### src/rtl/alu_share_arbiter.sv
// Two-requester arbiter in front of one shared combinational ALU.
// Grants one op, registers the ALU result and returns it to the owner with a valid/ready handshake.
module alu_share_arbiter #(
    parameter int DATA_W = 32,
    parameter int OP_W   = 5,
    parameter bit RR_EN  = 1'b1
) (
    input  logic              clk,
    input  logic              rst,
    input  logic              r0_valid,
    output logic              r0_ready,
    input  logic [DATA_W-1:0] r0_a,
    input  logic [DATA_W-1:0] r0_b,
    input  logic [OP_W-1:0]   r0_op,
    output logic              r0_rsp_valid,
    input  logic              r0_rsp_ready,
    output logic [DATA_W-1:0] r0_rsp_data,
    input  logic              r1_valid,
    output logic              r1_ready,
    input  logic [DATA_W-1:0] r1_a,
    input  logic [DATA_W-1:0] r1_b,
    input  logic [OP_W-1:0]   r1_op,
    output logic              r1_rsp_valid,
    input  logic              r1_rsp_ready,
    output logic [DATA_W-1:0] r1_rsp_data,
    output logic [DATA_W-1:0] alu_a,
    output logic [DATA_W-1:0] alu_b,
    output logic [OP_W-1:0]   alu_c,
    input  logic [DATA_W-1:0] alu_y
);

    typedef enum logic [0:0] {
        IDLE = 1'b0,
        RESP = 1'b1
    } state_t;

    state_t            state_r;
    state_t            state_nxt_s;
    logic              last_grant_r;
    logic              owner_r;
    logic [DATA_W-1:0] rsp_data_r;
    logic              grant_s;
    logic              winner_s;

    // Winner selection; grants are suppressed while reset is held
    always_comb begin
        grant_s  = 1'b0;
        winner_s = 1'b0;
        if (!rst && state_r == IDLE) begin
            grant_s = r0_valid | r1_valid;
            if (r0_valid && r1_valid) begin
                winner_s = RR_EN ? ~last_grant_r : 1'b0;
            end else begin
                winner_s = r1_valid;
            end
        end else begin
            grant_s  = 1'b0;
            winner_s = 1'b0;
        end
    end

    // Request handshake and shared ALU operand mux
    always_comb begin
        r0_ready = grant_s & ~winner_s;
        r1_ready = grant_s & winner_s;
        alu_a    = {DATA_W{1'b0}};
        alu_b    = {DATA_W{1'b0}};
        alu_c    = {OP_W{1'b0}};
        if (grant_s) begin
            if (winner_s) begin
                alu_a = r1_a;
                alu_b = r1_b;
                alu_c = r1_op;
            end else begin
                alu_a = r0_a;
                alu_b = r0_b;
                alu_c = r0_op;
            end
        end else begin
            alu_a = {DATA_W{1'b0}};
            alu_b = {DATA_W{1'b0}};
            alu_c = {OP_W{1'b0}};
        end
    end

    // Next-state: hold the result until its owner takes it; other rsp_ready is ignored
    always_comb begin
        state_nxt_s = state_r;
        case (state_r)
            IDLE: begin
                if (grant_s) begin
                    state_nxt_s = RESP;
                end else begin
                    state_nxt_s = IDLE;
                end
            end
            RESP: begin
                if (owner_r ? r1_rsp_ready : r0_rsp_ready) begin
                    state_nxt_s = IDLE;
                end else begin
                    state_nxt_s = RESP;
                end
            end
            default: state_nxt_s = IDLE;
        endcase
    end

    // State, ownership and captured result registers
    always_ff @(posedge clk) begin
        if (rst) begin
            state_r      <= IDLE;
            last_grant_r <= 1'b1;
            owner_r      <= 1'b0;
            rsp_data_r   <= {DATA_W{1'b0}};
        end else begin
            state_r <= state_nxt_s;
            if (grant_s) begin
                rsp_data_r   <= alu_y;
                owner_r      <= winner_s;
                last_grant_r <= winner_s;
            end
        end
    end

    assign r0_rsp_valid = (state_r == RESP) && !owner_r;
    assign r1_rsp_valid = (state_r == RESP) && owner_r;
    assign r0_rsp_data  = rsp_data_r;
    assign r1_rsp_data  = rsp_data_r;

endmodule

### config.mk
export PLATFORM = ihp-sg13g2
export DESIGN_NAME = alu_share_arbiter
export DESIGN_NICKNAME = d
export VERILOG_FILES = /design/src/rtl/alu_share_arbiter.sv
export SDC_FILE = /design/constraint.sdc
export NUM_CORES = 1
export LEC_CHECK = 0
export ABC_CLOCK_PERIOD_IN_PS = 1400
export BUFFER_PORTS_ARGS = -buffer_cell sg13g2_buf_2
export CORE_UTILIZATION = 41
export CTS_CLUSTER_DIAMETER = 80
export CTS_CLUSTER_SIZE = 5
export DETAILED_ROUTE_END_ITERATION = 6
export GPL_ROUTABILITY_DRIVEN = 0
export PLACE_DENSITY_LB_ADDON = 0.05
export SLEW_MARGIN = 20
export SYNTH_ARGS = -nofsm -noshare
export SYNTH_HDL_FRONTEND = slang
export SYNTH_SLANG_ARGS = --single-unit
### constraint.sdc
create_clock -name clk -period 1.4 [get_ports clk]
set_input_delay 0.28 -clock clk [delete_from_list [all_inputs] [get_ports clk]]
set_output_delay 0.28 -clock clk [all_outputs]
set_load 0.02 [all_outputs]
== Yosys cells after proc, flatten, opt, wreduce, memory -nomap -nowiden ==
Cells that the tools add are included.
Word-level totals
  register bits: 35
Operators by class
  muxes and demuxes: 13
  reductions and logical operators: 6
  bitwise logic cells: 6
Operators with widths (count)
  two-way mux 32 bit: 4
  two-way mux 5 bit: 2
  two-way mux 1 bit: 6
  logical AND 1 bit: 4
  NOT 1 bit: 3
  bitwise AND 1 bit: 2
  zero test 1 bit: 2
  one-hot mux 1 bit (2 select lines): 1
  OR 1 bit: 1

== Longest topological paths before layout ==
Gate-level depths: netlist of the first run.
  depth after elaboration: 5
  gate-level depth with buffers: 7

== Least setup slack after synthesis of the first run ==
No wires, ideal clock.
  path type: in2out
  start: in rst
  end: out alu_a[23]
  cell stages on the path: 7
  path slack: 0.127 ns
  buffers on the path: 4
  arrival: 0.993 ns
  data required time: 1.120 ns
  cells stage by stage: buf_8 or2_1 buf_4 nor3_2 buf_4 buf_8 a21o_1
On the way
  word-level cells in the longest chain between the ends: 5
  elaborated cells on any way between the ends: 6
RTL lines
  start, declared: RTL line 9  | input logic rst,
  zero test 1 bit (*): RTL line 49  | if (!rst && state_r == IDLE) begin
  logical AND 1 bit (*): RTL line 49
  two-way mux 1 bit: RTL line 49
  two-way mux 32 bit: RTL line 70  | if (winner_s) begin
  two-way mux 32 bit (*): RTL line 69  | if (grant_s) begin
  end, declared: RTL line 26  | output logic [DATA_W-1:0] alu_a,
Mark *: on every way between the ends. The rest lies on a longest branch, timed or not.

== Final worst setup path of the first run ==
  start: in r0_valid
  end: out alu_a[4]
On the way
  word-level cells in the longest chain between the ends: 5
  elaborated cells on any way between the ends: 7
RTL lines
  start, declared: RTL line 10  | input logic r0_valid,
  logical AND 1 bit: RTL line 51  | if (r0_valid && r1_valid) begin
  two-way mux 1 bit: RTL line 51
  two-way mux 1 bit: RTL line 49
  two-way mux 32 bit: RTL line 70
  two-way mux 32 bit (*): RTL line 69
Marked as above.

==> impl_results.md, run 1 <==
- Post-synth top flop: dfrbpq_1
- Tap Cells: 0
- Clock period minus worst slack: 1.48 ns
- Largest net degree at the start of global routing: 9
- CORE AREA: roughly 0.013 mm2
- Wl on Metal2: roughly 13 mm
- Commonest non-fill, non-tap cell in the layout: buf_2
- PortBufs: roughly 310
- Worst slew margin: 0.924
- CP required: 1.12 ns
- Drt pass-1 iters: 4
- CP endpoint kind: output port
- Yosys cell types: 19
- Flops & latches, synth: 35
- Worst skew pair latency: around 0.22 ns
- RSZ-0062 raised after global routing: true
- Cell-by-cell trace of the critical path: buf_2 > buf_2 > buf_8 > buf_4 > buf_1 > nand2_1 > nor3_2 > a21o_1 > buf_8
- # IOs: around 310
- Sequential-to-total area share from yosys stat: 0.312
- First-pass GRT wire length: between 30 and 40 mm
- # hold bufs at CTS: 0
- DPL Wire Length: ~17 mm
- H-Tree Depth: 3
- CTS root buf: buf_4
- Skew final: between 0.0015 and 0.002 ns
- Routed wl Metal3: slightly above 9 mm
- Critical path fanouts, max: 8
- DP Area: about 0.0087 mm2
- Yosys warns: 1
- Die width: approximately 150 um
- Clock Path Buffers: 2
- CP startpoint kind: primary input
- Most frequent cells in the layout: buf_2, buf_8, nand2_1, a21o_1, nor3_2
- Worst Path Arrival: between 1 and 1.5 ns
- Min setup slack post-route: -0.0820 ns
- Hold Crit Class: primary input to register
- Largest cells by area after synthesis: dfrbpq_1, a21o_1, nor3_1
- Initial Util: 0.421
- Mapped Area: approximately 0.0055 mm2
- Slowest-stage cell, CP: a21o_1
- Fin nets: ~940
- Grt ovf: 0
- Power per cell area: between 300 and 400 mW/mm2
- CTS tree: done
- Area leader, netlist: dfrbpq_1
- Synthesis-to-finish area growth: 90.2%
- Period utilization: 1.06
- Maximum clock rate: about 0.67 GHz
- Final Hold Fails: 0
- Failing checks: setup timing
- Die area: 0.0228 mm2
- Initial DRC count: about 350
- Number of clock sinks: 35
- Leakage: a little under 300 nW
- Post-detailed-route count of antenna-violating nets: 0
- Pre-CTS setup slack: -0.119 ns
- CP Class: primary input to output port
- Routed vias/inst: roughly 5.6
- Num CTS Buffers: 9
- Outcome: finished with violations
- Share of cells above drive strength 1: 0.561
- # diodes: 0
- DR WL Metal4: about 1.8 mm
- Per-cell routed wire length: approximately 31 um
- Max cap viols: 0
- Worst-Margin Slew: around 0.19 ns
- Syn Inst Count: 399
- Drt drc: 0
- CP max stage delay: between 0.1 and 0.15 ns
- Design area: between 0.01 and 0.015 mm2
- GRT Total Usage: 0.120
- Number of global-route vias before repair: 4,108
- Peak VDD IR: around 5600 uV
- Total wire length: between 20 and 25 mm
- # setup viols final: 38
- Clk pin slew, worst setup/hold paths: roughly 0.040 ns
- Via count: about 4.3k
- Share of the synthesized area in the top cell type: 0.312
- Final Max Tran Viols: 0
- # rows: 30
- Max-fanout violation count: 0
- Initial antenna violation count: 0
- Mean Syn Cell Area: ~14 um2
- Die Y: 151 um
stage by stage:
| step | util | hold slack [ns] | total power, mW | TNS, ns | std cells |
|---|---|---|---|---|---|
| after floorplan | - | 0.312 | 2.14 | 0 | 433 |
| after global placement | 0.665 | 0.338 | 2.62 | 0 | 748 |
| after detailed placement | 0.666 | 0.334 | 2.64 | -1.88 | 749 |
| after CTS | 0.759 | 0.235 | 3.32 | -1.47 | 767 |
| after global routing | 0.801 | 0.228 | 3.59 | -5.17 | 766 |
| final | 0.801 | 0.250 | 3.44 | -0.868 | 766 |
final timing paths:
| path | startpoint | to | slack (ns) | cells past startpoint |
|---|---|---|---|---|
| max | r0_valid | alu_a[4] | -0.08 | 9 |
| max reg2reg | state_r | r0_rsp_data[21] | 0.20 | 8 |
| min | alu_y[24] | r0_rsp_data[24] | 0.25 | 2 |
| min reg2reg | last_grant_r | last_grant_r | 0.36 | 2 |
area by class of cell:
class,instances,area [um2]
Clock buffer,9,131
Clock inverter,5,27.2
Fill cell,528,2600
Inverter,3,16.3
Multi-Input combinational cell,289,3430
Sequential cell,35,1720
Tie cell,35,254
Timing Repair Buffer,390,4890
cell usage after synthesis, types with 2 or more instances:
master and number:
and2_1 2, nand2b_1 3, nor3_1 71, buf_8 11, nor2_1 2, mux2_1 33
buf_1 58, dfrbpq_1 35, buf_4 2, or2_1 2, nand2_1 69, a21o_1 69
nor2b_1 34, inv_1 3
cell families after synthesis:
group,Yosys count,synth area share
other,1,0.00132
AOI/OAI and AO/OA,71,0.163
muxes,33,0.109
buffers and inverters,74,0.132
DFF,35,0.312
and+or+nand+nor,185,0.283
routing by layer:
metal | vias up | part of all wire | global-route usage
Metal5 | - | 0.0017 | 0
Metal1 | 2041 | - | -
Metal3 | 271 | 0.39 | 0.169
Metal4 | 13 | 0.077 | 0.00142
Metal2 | 1982 | 0.53 | 0.326
state kept, by name, summed over array words and instances (netlist names):
signal,count
last_grant_r,1
r0_rsp_data,32
state_r,1
owner_r,1
critical path: cells and delay by family:
family | cells | cell delay [ns]
AO/OA/AOI/OAI | 1 | 0.13
buffers and inverters | 6 | 0.57
AND/OR/NAND/NOR | 2 | 0.22
what timing repair did:
item	CTS	global route
pin swaps	46	31
setup buffers	4	0
resized for setup	97	64
gates cloned	0	0
setup endpoints to repair	66	69
power by group:
group          switching (mW)  internal, mW  total, mW
Combinational           0.654         0.792       1.45
Sequential             0.0452          1.48       1.52
Clock                   0.232         0.246      0.478
(Power assumes the default switching activity.)
==> run 2, diff against run 1 <==
--- a/config.mk
+++ b/config.mk
@@ -5,9 +5,10 @@
 export SDC_FILE = /design/constraint.sdc
 export NUM_CORES = 1
 export LEC_CHECK = 0
+export ABC_AREA = 1
 export ABC_CLOCK_PERIOD_IN_PS = 1400
 export BUFFER_PORTS_ARGS = -buffer_cell sg13g2_buf_2
-export CORE_UTILIZATION = 41
+export CORE_UTILIZATION = 38
 export CTS_CLUSTER_DIAMETER = 80
 export CTS_CLUSTER_SIZE = 5
 export DETAILED_ROUTE_END_ITERATION = 6
==> impl_results.md, run 2 <==
- Outcome: finished with violations
- Failing checks: setup timing
- Clock Path Buffers: 2 (unchanged)
- Yosys cell types: 17 (-2)
- Critical path fanouts, max: 8 (unchanged)
- Seq. cell area: 0.00172 mm2 (unchanged)
- Total wire length: 23.1 mm (-3.7%)
- # hold bufs at CTS: 0 (unchanged)
- CP required: 1.12 ns (about the same)
- Largest cells by area after synthesis: dfrbpq_1, nand2_1, buf_1
- CTS tree: done
- Flops & latches, synth: 35 (unchanged)
- PortBufs: 312 (unchanged)
- Final Max Tran Viols: 0 (unchanged)
- Max cap viols: 0 (unchanged)
- Routed wl Metal3: 8.95 mm (-4.1%)
- Grt ovf: 0 (unchanged)
- DPL Wire Length: 16.5 mm (-2.8%)
- Worst Path Arrival: 1.15 ns (-0.05 ns)
- Most frequent cells in the layout: buf_2, nand2_2, nand2_1, buf_8, inv_1
- Number of global-route vias before repair: 3,500 (-15%)
- Hold Crit Class: primary input to register
- CORE AREA: 0.0116 mm2 (-11%)
- Max-fanout violation count: 0 (unchanged)
- Peak VDD IR: 5660 uV (+0.34%)
- Die width: 145 um (-3.9%)
- Initial Util: 0.397 (-0.0243)
- Routed vias/inst: 5.14 (-8.5%)
- Yosys warns: 1 (unchanged)
- Design area: 0.00965 mm2 (-7.8%)
- Syn Inst Count: 419 (+5.0%)
- Fin nets: 953 (+1.5%)
- Period utilization: 1.02 (-0.0403)
- CP Class: register to output port
- Initial antenna violation count: 0 (unchanged)
- Share of the synthesized area in the top cell type: 0.373 (+0.0614)
- First-pass GRT wire length: 26.7 mm (-12%)
- GRT Total Usage: 0.115 (-0.00459)
- Num CTS Buffers: 9 (unchanged)
- Hold depth: 2 (unchanged)
- Largest net degree at the start of global routing: 9 (unchanged)
- R2r worst-path depth: 7 (-1)
- Die Y: 145 um (-3.9%)
- Area taken by multi-input logic gates: 0.00272 mm2 (-21%)
- RSZ-0062 raised after global routing: true
- DR WL Metal4: 1.53 mm (-17%)
- Worst skew pair latency: 0.22 ns (about the same)
- CP startpoint kind: register
- Min setup slack post-route: -0.0256 ns (+0.0564 ns)
- CP endpoint kind: output port
- Reg2reg start: state_r
- Clock period minus worst slack: 1.43 ns (-0.0564 ns)
- Tap Cells: 0 (unchanged)
- Max reg flops: 32 (unchanged)
- Skew final: 0.00442 ns (+0.00275 ns)
- Mapped Area: 0.00460 mm2 (-16%)
- Final Hold Fails: 0 (unchanged)
- Area leader, netlist: dfrbpq_1
- DP Area: 0.00765 mm2 (-12%)
- Final core area utilization: 0.833 (+0.0319)
- Pre-CTS setup slack: -0.00668 ns (+0.113 ns)
- # setup viols final: 3 (-92%)
- Number of clock sinks: 35 (unchanged)
- Initial DRC count: 336 (-4.8%)
- H-Tree Depth: 3 (unchanged)
- Share of cells above drive strength 1: 0.635 (+0.0733)
- # diodes: 0 (unchanged)
- Fill count: 432 (-18%)
- Clk pin slew, worst setup/hold paths: 0.04 ns (about the same)
- Synth cell count leaders: nand2_1, buf_1, inv_1
- Worst slew margin: 0.936 (+0.0121)
- Via count: 4,012 (-6.8%)
- Per-cell routed wire length: 29.6 um (-5.5%)
- Post-synth top flop: dfrbpq_1
- Maximum clock rate: 0.701 GHz (+4.0%)
- CTS root buf: buf_4
- Post-detailed-route count of antenna-violating nets: 0 (unchanged)
- Hold Path Sink: state_r
- # rows: 28 (-6.7%)
- Die area: 0.0210 mm2 (-7.6%)
- Commonest non-fill, non-tap cell in the layout: buf_2
- Beginning of the worst hold path: rst
- Leakage: 247 nW (-15%)
- R2R Setup Slk: 0.26 ns (+0.06 ns)
- # IOs: 313 (unchanged)
- Power per cell area: 336 mW/mm2 (+2.1%)
- Post-route total power: 3.24 mW (-5.9%)
- Most common cell in the netlist: nand2_1
- Drt pass-1 iters: 4 (unchanged)
- Worst-Margin Slew: 0.161 ns (-0.0303 ns)
- Reg2reg end: r0_rsp_data[10]
- Drt drc: 0 (unchanged)
- Synthesis-to-finish area growth: 110%
- Wl on Metal2: 12.6 mm (-1.4%)
- Sequential-to-total area share from yosys stat: 0.373 (+0.0614)
- Mean Syn Cell Area: 11.0 um2 (-20%)
[run 2: changes by cell type after synthesis, sizes merged, moves of 2 or more]
cell	delta
o21ai	+33
nand2	+138
a21oi	+3
nand3	+34
or2	-2
and2	-2
buf	-15
nor2	+3
nor3	-72
mux2	-33
nor2b	-33
a21o	-69
inv	+37
[run 2: how the worst max path moves through the flow]
stage | depth (start not counted) | startpoint | to
finish | 9 | state_r | alu_a[22]
CTS | 9 | state_r | alu_a[25]
detailed placement | 9 | rst | alu_b[13]
global route | 9 | state_r | alu_a[22]
floorplan | 8 | r1_valid | alu_a[0]
global placement | 10 | rst | alu_b[18]
[run 2: kinds of logic (layout without fill, tap and decap cells)]
logic type	Yosys count	in the layout	synth area share
and+or+nand+nor	250	250	0.412
buffers and inverters	96	423	0.139
AOI/OAI and AO/OA	37	37	0.0742
DFF	35	35	0.373
other	1	35	0.00158
[run 2: layer usage]
layer | GRT usage | share of wire
Metal4 | 0 | 0.066
Metal3 | 0.177 | 0.39
Metal2 | 0.299 | 0.55
Metal5 | 0 | 0.0010
[run 2: area by class of cell]
type	count	area share
clock inverters	5	0.00282
clock buffers	9	0.0135
inverters	40	0.0231
multi-input cells	287	0.281
tie cells	35	0.0263
repair buffers	369	0.475
flip-flops and latches	35	0.178
[run 2: where the power goes]
group / internal, mW / switching [mW] / total [mW]
sequential: 1.46 / 0.0481 / 1.51
clock: 0.246 / 0.232 / 0.478
combinational: 0.641 / 0.617 / 1.26
[run 2: critical path, stage by stage (launching register included)]
cell	delay, ns
dfrbpq_2	0.20
nor2_2	0.08
nand2_2	0.07
nor2_2	0.09
buf_8	0.11
buf_16	0.08
buf_16	0.08
nand2_2	0.05
nand2_1	0.06
buf_2	0.11
[run 2: timing repair]
action                     in CTS  in global routing
setup endpoints to repair      56                 65
gates cloned                    0                  0
resized for setup              29                213
pin swaps                       3                 29
setup buffers                   4                  9
[run 2: through the flow]
| stage | TNS (ns) | std cells | hold slack, ns |
|---|---|---|---|
| after floorplan | 0 | 453 | 0.297 |
| after global placement | 0 | 754 | 0.294 |
| after detailed placement | -0.0168 | 754 | 0.301 |
| after CTS | -0.00587 | 772 | 0.182 |
| after global routing | -4.03 | 780 | 0.167 |
| final | -0.0296 | 780 | 0.196 |
==> run 3, diff against run 2 <==
--- a/config.mk
+++ b/config.mk
@@ -14,6 +14,7 @@
 export DETAILED_ROUTE_END_ITERATION = 6
 export GPL_ROUTABILITY_DRIVEN = 0
 export PLACE_DENSITY_LB_ADDON = 0.05
+export SKIP_LAST_GASP = 1
 export SLEW_MARGIN = 20
 export SYNTH_ARGS = -nofsm -noshare
 export SYNTH_HDL_FRONTEND = slang
==> impl_results.md, run 3 (same netlist as run 2, synthesis figures left out) <==
- Hold depth: 2 (unchanged)
- Largest net degree at the start of global routing: 9 (unchanged)
- GRT Total Usage: 0.115 (about the same)
- Grt ovf: 0 (unchanged)
- Clock period minus worst slack: 1.41 ns (-0.0159 ns)
- CP startpoint kind: register
- Worst skew pair latency: 0.22 ns (about the same)
- Post-route total power: 3.23 mW (-0.28%)
- Skew final: 0.00460 ns (+0.000174 ns)
- Initial DRC count: 434 (+29%)
- Reg power frac: 0.466 (+0.002)
- # diodes: 0 (unchanged)
- Synthesis-to-finish area growth: 108%
- Hold Crit Class: primary input to register
- CP Class: register to output port
- Internal: 2.33 mW (-0.59%)
- Num CTS Buffers: 9 (unchanged)
- Reg2reg start: state_r
- Critical Path End: alu_b[6]
- Max-fanout violation count: 0 (unchanged)
- Critical path fanouts, max: 8 (unchanged)
- Clock network power share: 0.151 (+0.004)
- R2R Setup Slk: 0.19 ns (-0.07 ns)
- Die Y: 145 um (unchanged)
- RSZ-0062 raised after global routing: true
- DPL Wire Length: 16.5 mm (unchanged)
- Commonest non-fill, non-tap cell in the layout: buf_2
- Gate power share: 0.383 (-0.005)
- CTS root buf: buf_4
- Maximum clock rate: 0.709 GHz (+1.1%)
- First-pass GRT wire length: 26.7 mm (about the same)
- Final Hold Fails: 0 (unchanged)
- Die width: 145 um (unchanged)
- Share of cells above drive strength 1: 0.621 (-0.0141)
- Per-cell routed wire length: 29.4 um (-0.85%)
- Failing checks: setup timing
- Total wire length: 22.9 mm (-0.85%)
- Initial Util: 0.397 (unchanged)
- H-Tree Depth: 3 (unchanged)
- Leakage: 244 nW (-0.87%)
- Reg2reg end: r0_rsp_data[17]
- Number of clock sinks: 35 (unchanged)
- Tap Cells: 0 (unchanged)
- Drt pass-1 iters: 5 (+1)
- Max reg flops: 32 (unchanged)
- Fill count: 468 (+8.3%)
- Psw: 0.902 mW (+0.52%)
- CTS tree: done
- Dpl cells: 754 (unchanged)
- # setup viols final: 2 (-1)
- Worst slew margin: 0.921 (-0.0145)
- # hold bufs at CTS: 0 (unchanged)
- CP endpoint kind: output port
- Routed vias/inst: 5.17 (+0.45%)
- Switch share: 0.279 (+0.00223)
- Number of global-route vias before repair: 3,503 (+0.086%)
- Clock Path Buffers: 2 (unchanged)
- Fin nets: 953 (unchanged)
- Clk pin slew, worst setup/hold paths: 0.04 ns (about the same)
- Via count: 4,030 (+0.45%)
- Worst Path Arrival: 1.13 ns (-0.02 ns)
- Drt drc: 0 (unchanged)
- Period utilization: 1.01 (-0.0113)
- R2r worst-path depth: 7 (unchanged)
- Outcome: finished with violations
- CORE AREA: 0.0116 mm2 (unchanged)
- # rows: 28 (unchanged)
- Pre-CTS setup slack: -0.00668 ns (unchanged)
- CP required: 1.12 ns (about the same)
- Post-detailed-route count of antenna-violating nets: 0 (unchanged)
- Fin Setup TNS: -0.00973 ns (+0.0199 ns)
- Worst setup startpoint: state_r
- Peak VDD IR: 11,500 uV (+100%)
- Min setup slack post-route: -0.00969 ns (+0.0159 ns)
- Final core area utilization: 0.825 (-0.00799)
- # IOs: 313 (unchanged)
- Most frequent cells in the layout: buf_2, nand2_2, nand2_1, buf_8, inv_1
- Initial antenna violation count: 0 (unchanged)
- Layout Cells excl Fill: 780 (unchanged)
- Power per cell area: 338 mW/mm2 (+0.68%)
- Worst-Margin Slew: 0.197 ns (+0.0363 ns)
- PortBufs: 312 (unchanged)
- Max cap viols: 0 (unchanged)
- Die area: 0.0210 mm2 (unchanged)
- Final Max Tran Viols: 0 (unchanged)
## run 3: changes by cell type in the layout (fill, tap and decap cells not counted)
cell,delta
nand2_2,-8
buf_1,+3
nand2_1,+8
buf_2,+1
buf_8,-4
## run 3: metal layers
| metal | wire length (um) | global-route usage | vias up |
|---|---|---|---|
| Metal1 | - | - | 1960 |
| Metal2 | 12400 | 0.298 | 1890 |
| Metal5 | 0 | 0 | - |
| Metal4 | 1450 | 0 | 0 |
| Metal3 | 9030 | 0.177 | 180 |
## run 3: through the flow
stage | hold slack (ns) | cell area (um2)
after floorplan | 0.297 | 4840
after global placement | 0.294 | 7650
after CTS | 0.182 | 8010
after detailed placement | 0.301 | 7650
after global routing | 0.169 | 9560
final | 0.196 | 9560
## run 3: worst max-delay path: stages (launching register included)
cell	delay [ns]
dfrbpq_2	0.20
nor2_2	0.08
nand2_2	0.07
nor2_2	0.09
buf_8	0.11
buf_16	0.08
buf_16	0.08
nand2_1	0.06
nand2_1	0.04
buf_2	0.10
## run 3: how the worst min path moves through the flow
| stage | startpoint | end |
|---|---|---|
| final | rst | state_r |
| after global routing | rst | state_r |
| after CTS | rst | state_r |
| after detailed placement | r0_rsp_data[25] | r0_rsp_data[25] |
| after global placement | r0_rsp_data[25] | r0_rsp_data[25] |
| after floorplan | last_grant_r | last_grant_r |
## run 3: repair_timing
item	in CTS	in global routing
endpoints found under the setup margin	56	65
gates resized for setup	28	199
setup buffers	4	9
pin swaps	3	29
## run 3: final cells by class
cell class	instances	area, um2	share of cell area
Timing Repair Buffer	369	4520	0.473
Multi-Input combinational cell	287	2690	0.281
Sequential cell	35	1720	0.180
Tie cell	35	254	0.0266
Inverter	40	223	0.0234
Clock buffer	9	131	0.0137
Clock inverter	5	27.2	0.00285
## run 3: power groups by stage
stage / combinational [mW] / clock, mW / sequential [mW]
2_1_floorplan: 0.377 / 0 / 1.55
3_3_place_gp: 0.859 / 0 / 1.51
3_5_place_dp: 0.871 / 0 / 1.52
4_1_cts: 0.912 / 0.493 / 1.50
5_1_grt: 1.31 / 0.545 / 1.51
6_report: 1.24 / 0.487 / 1.51
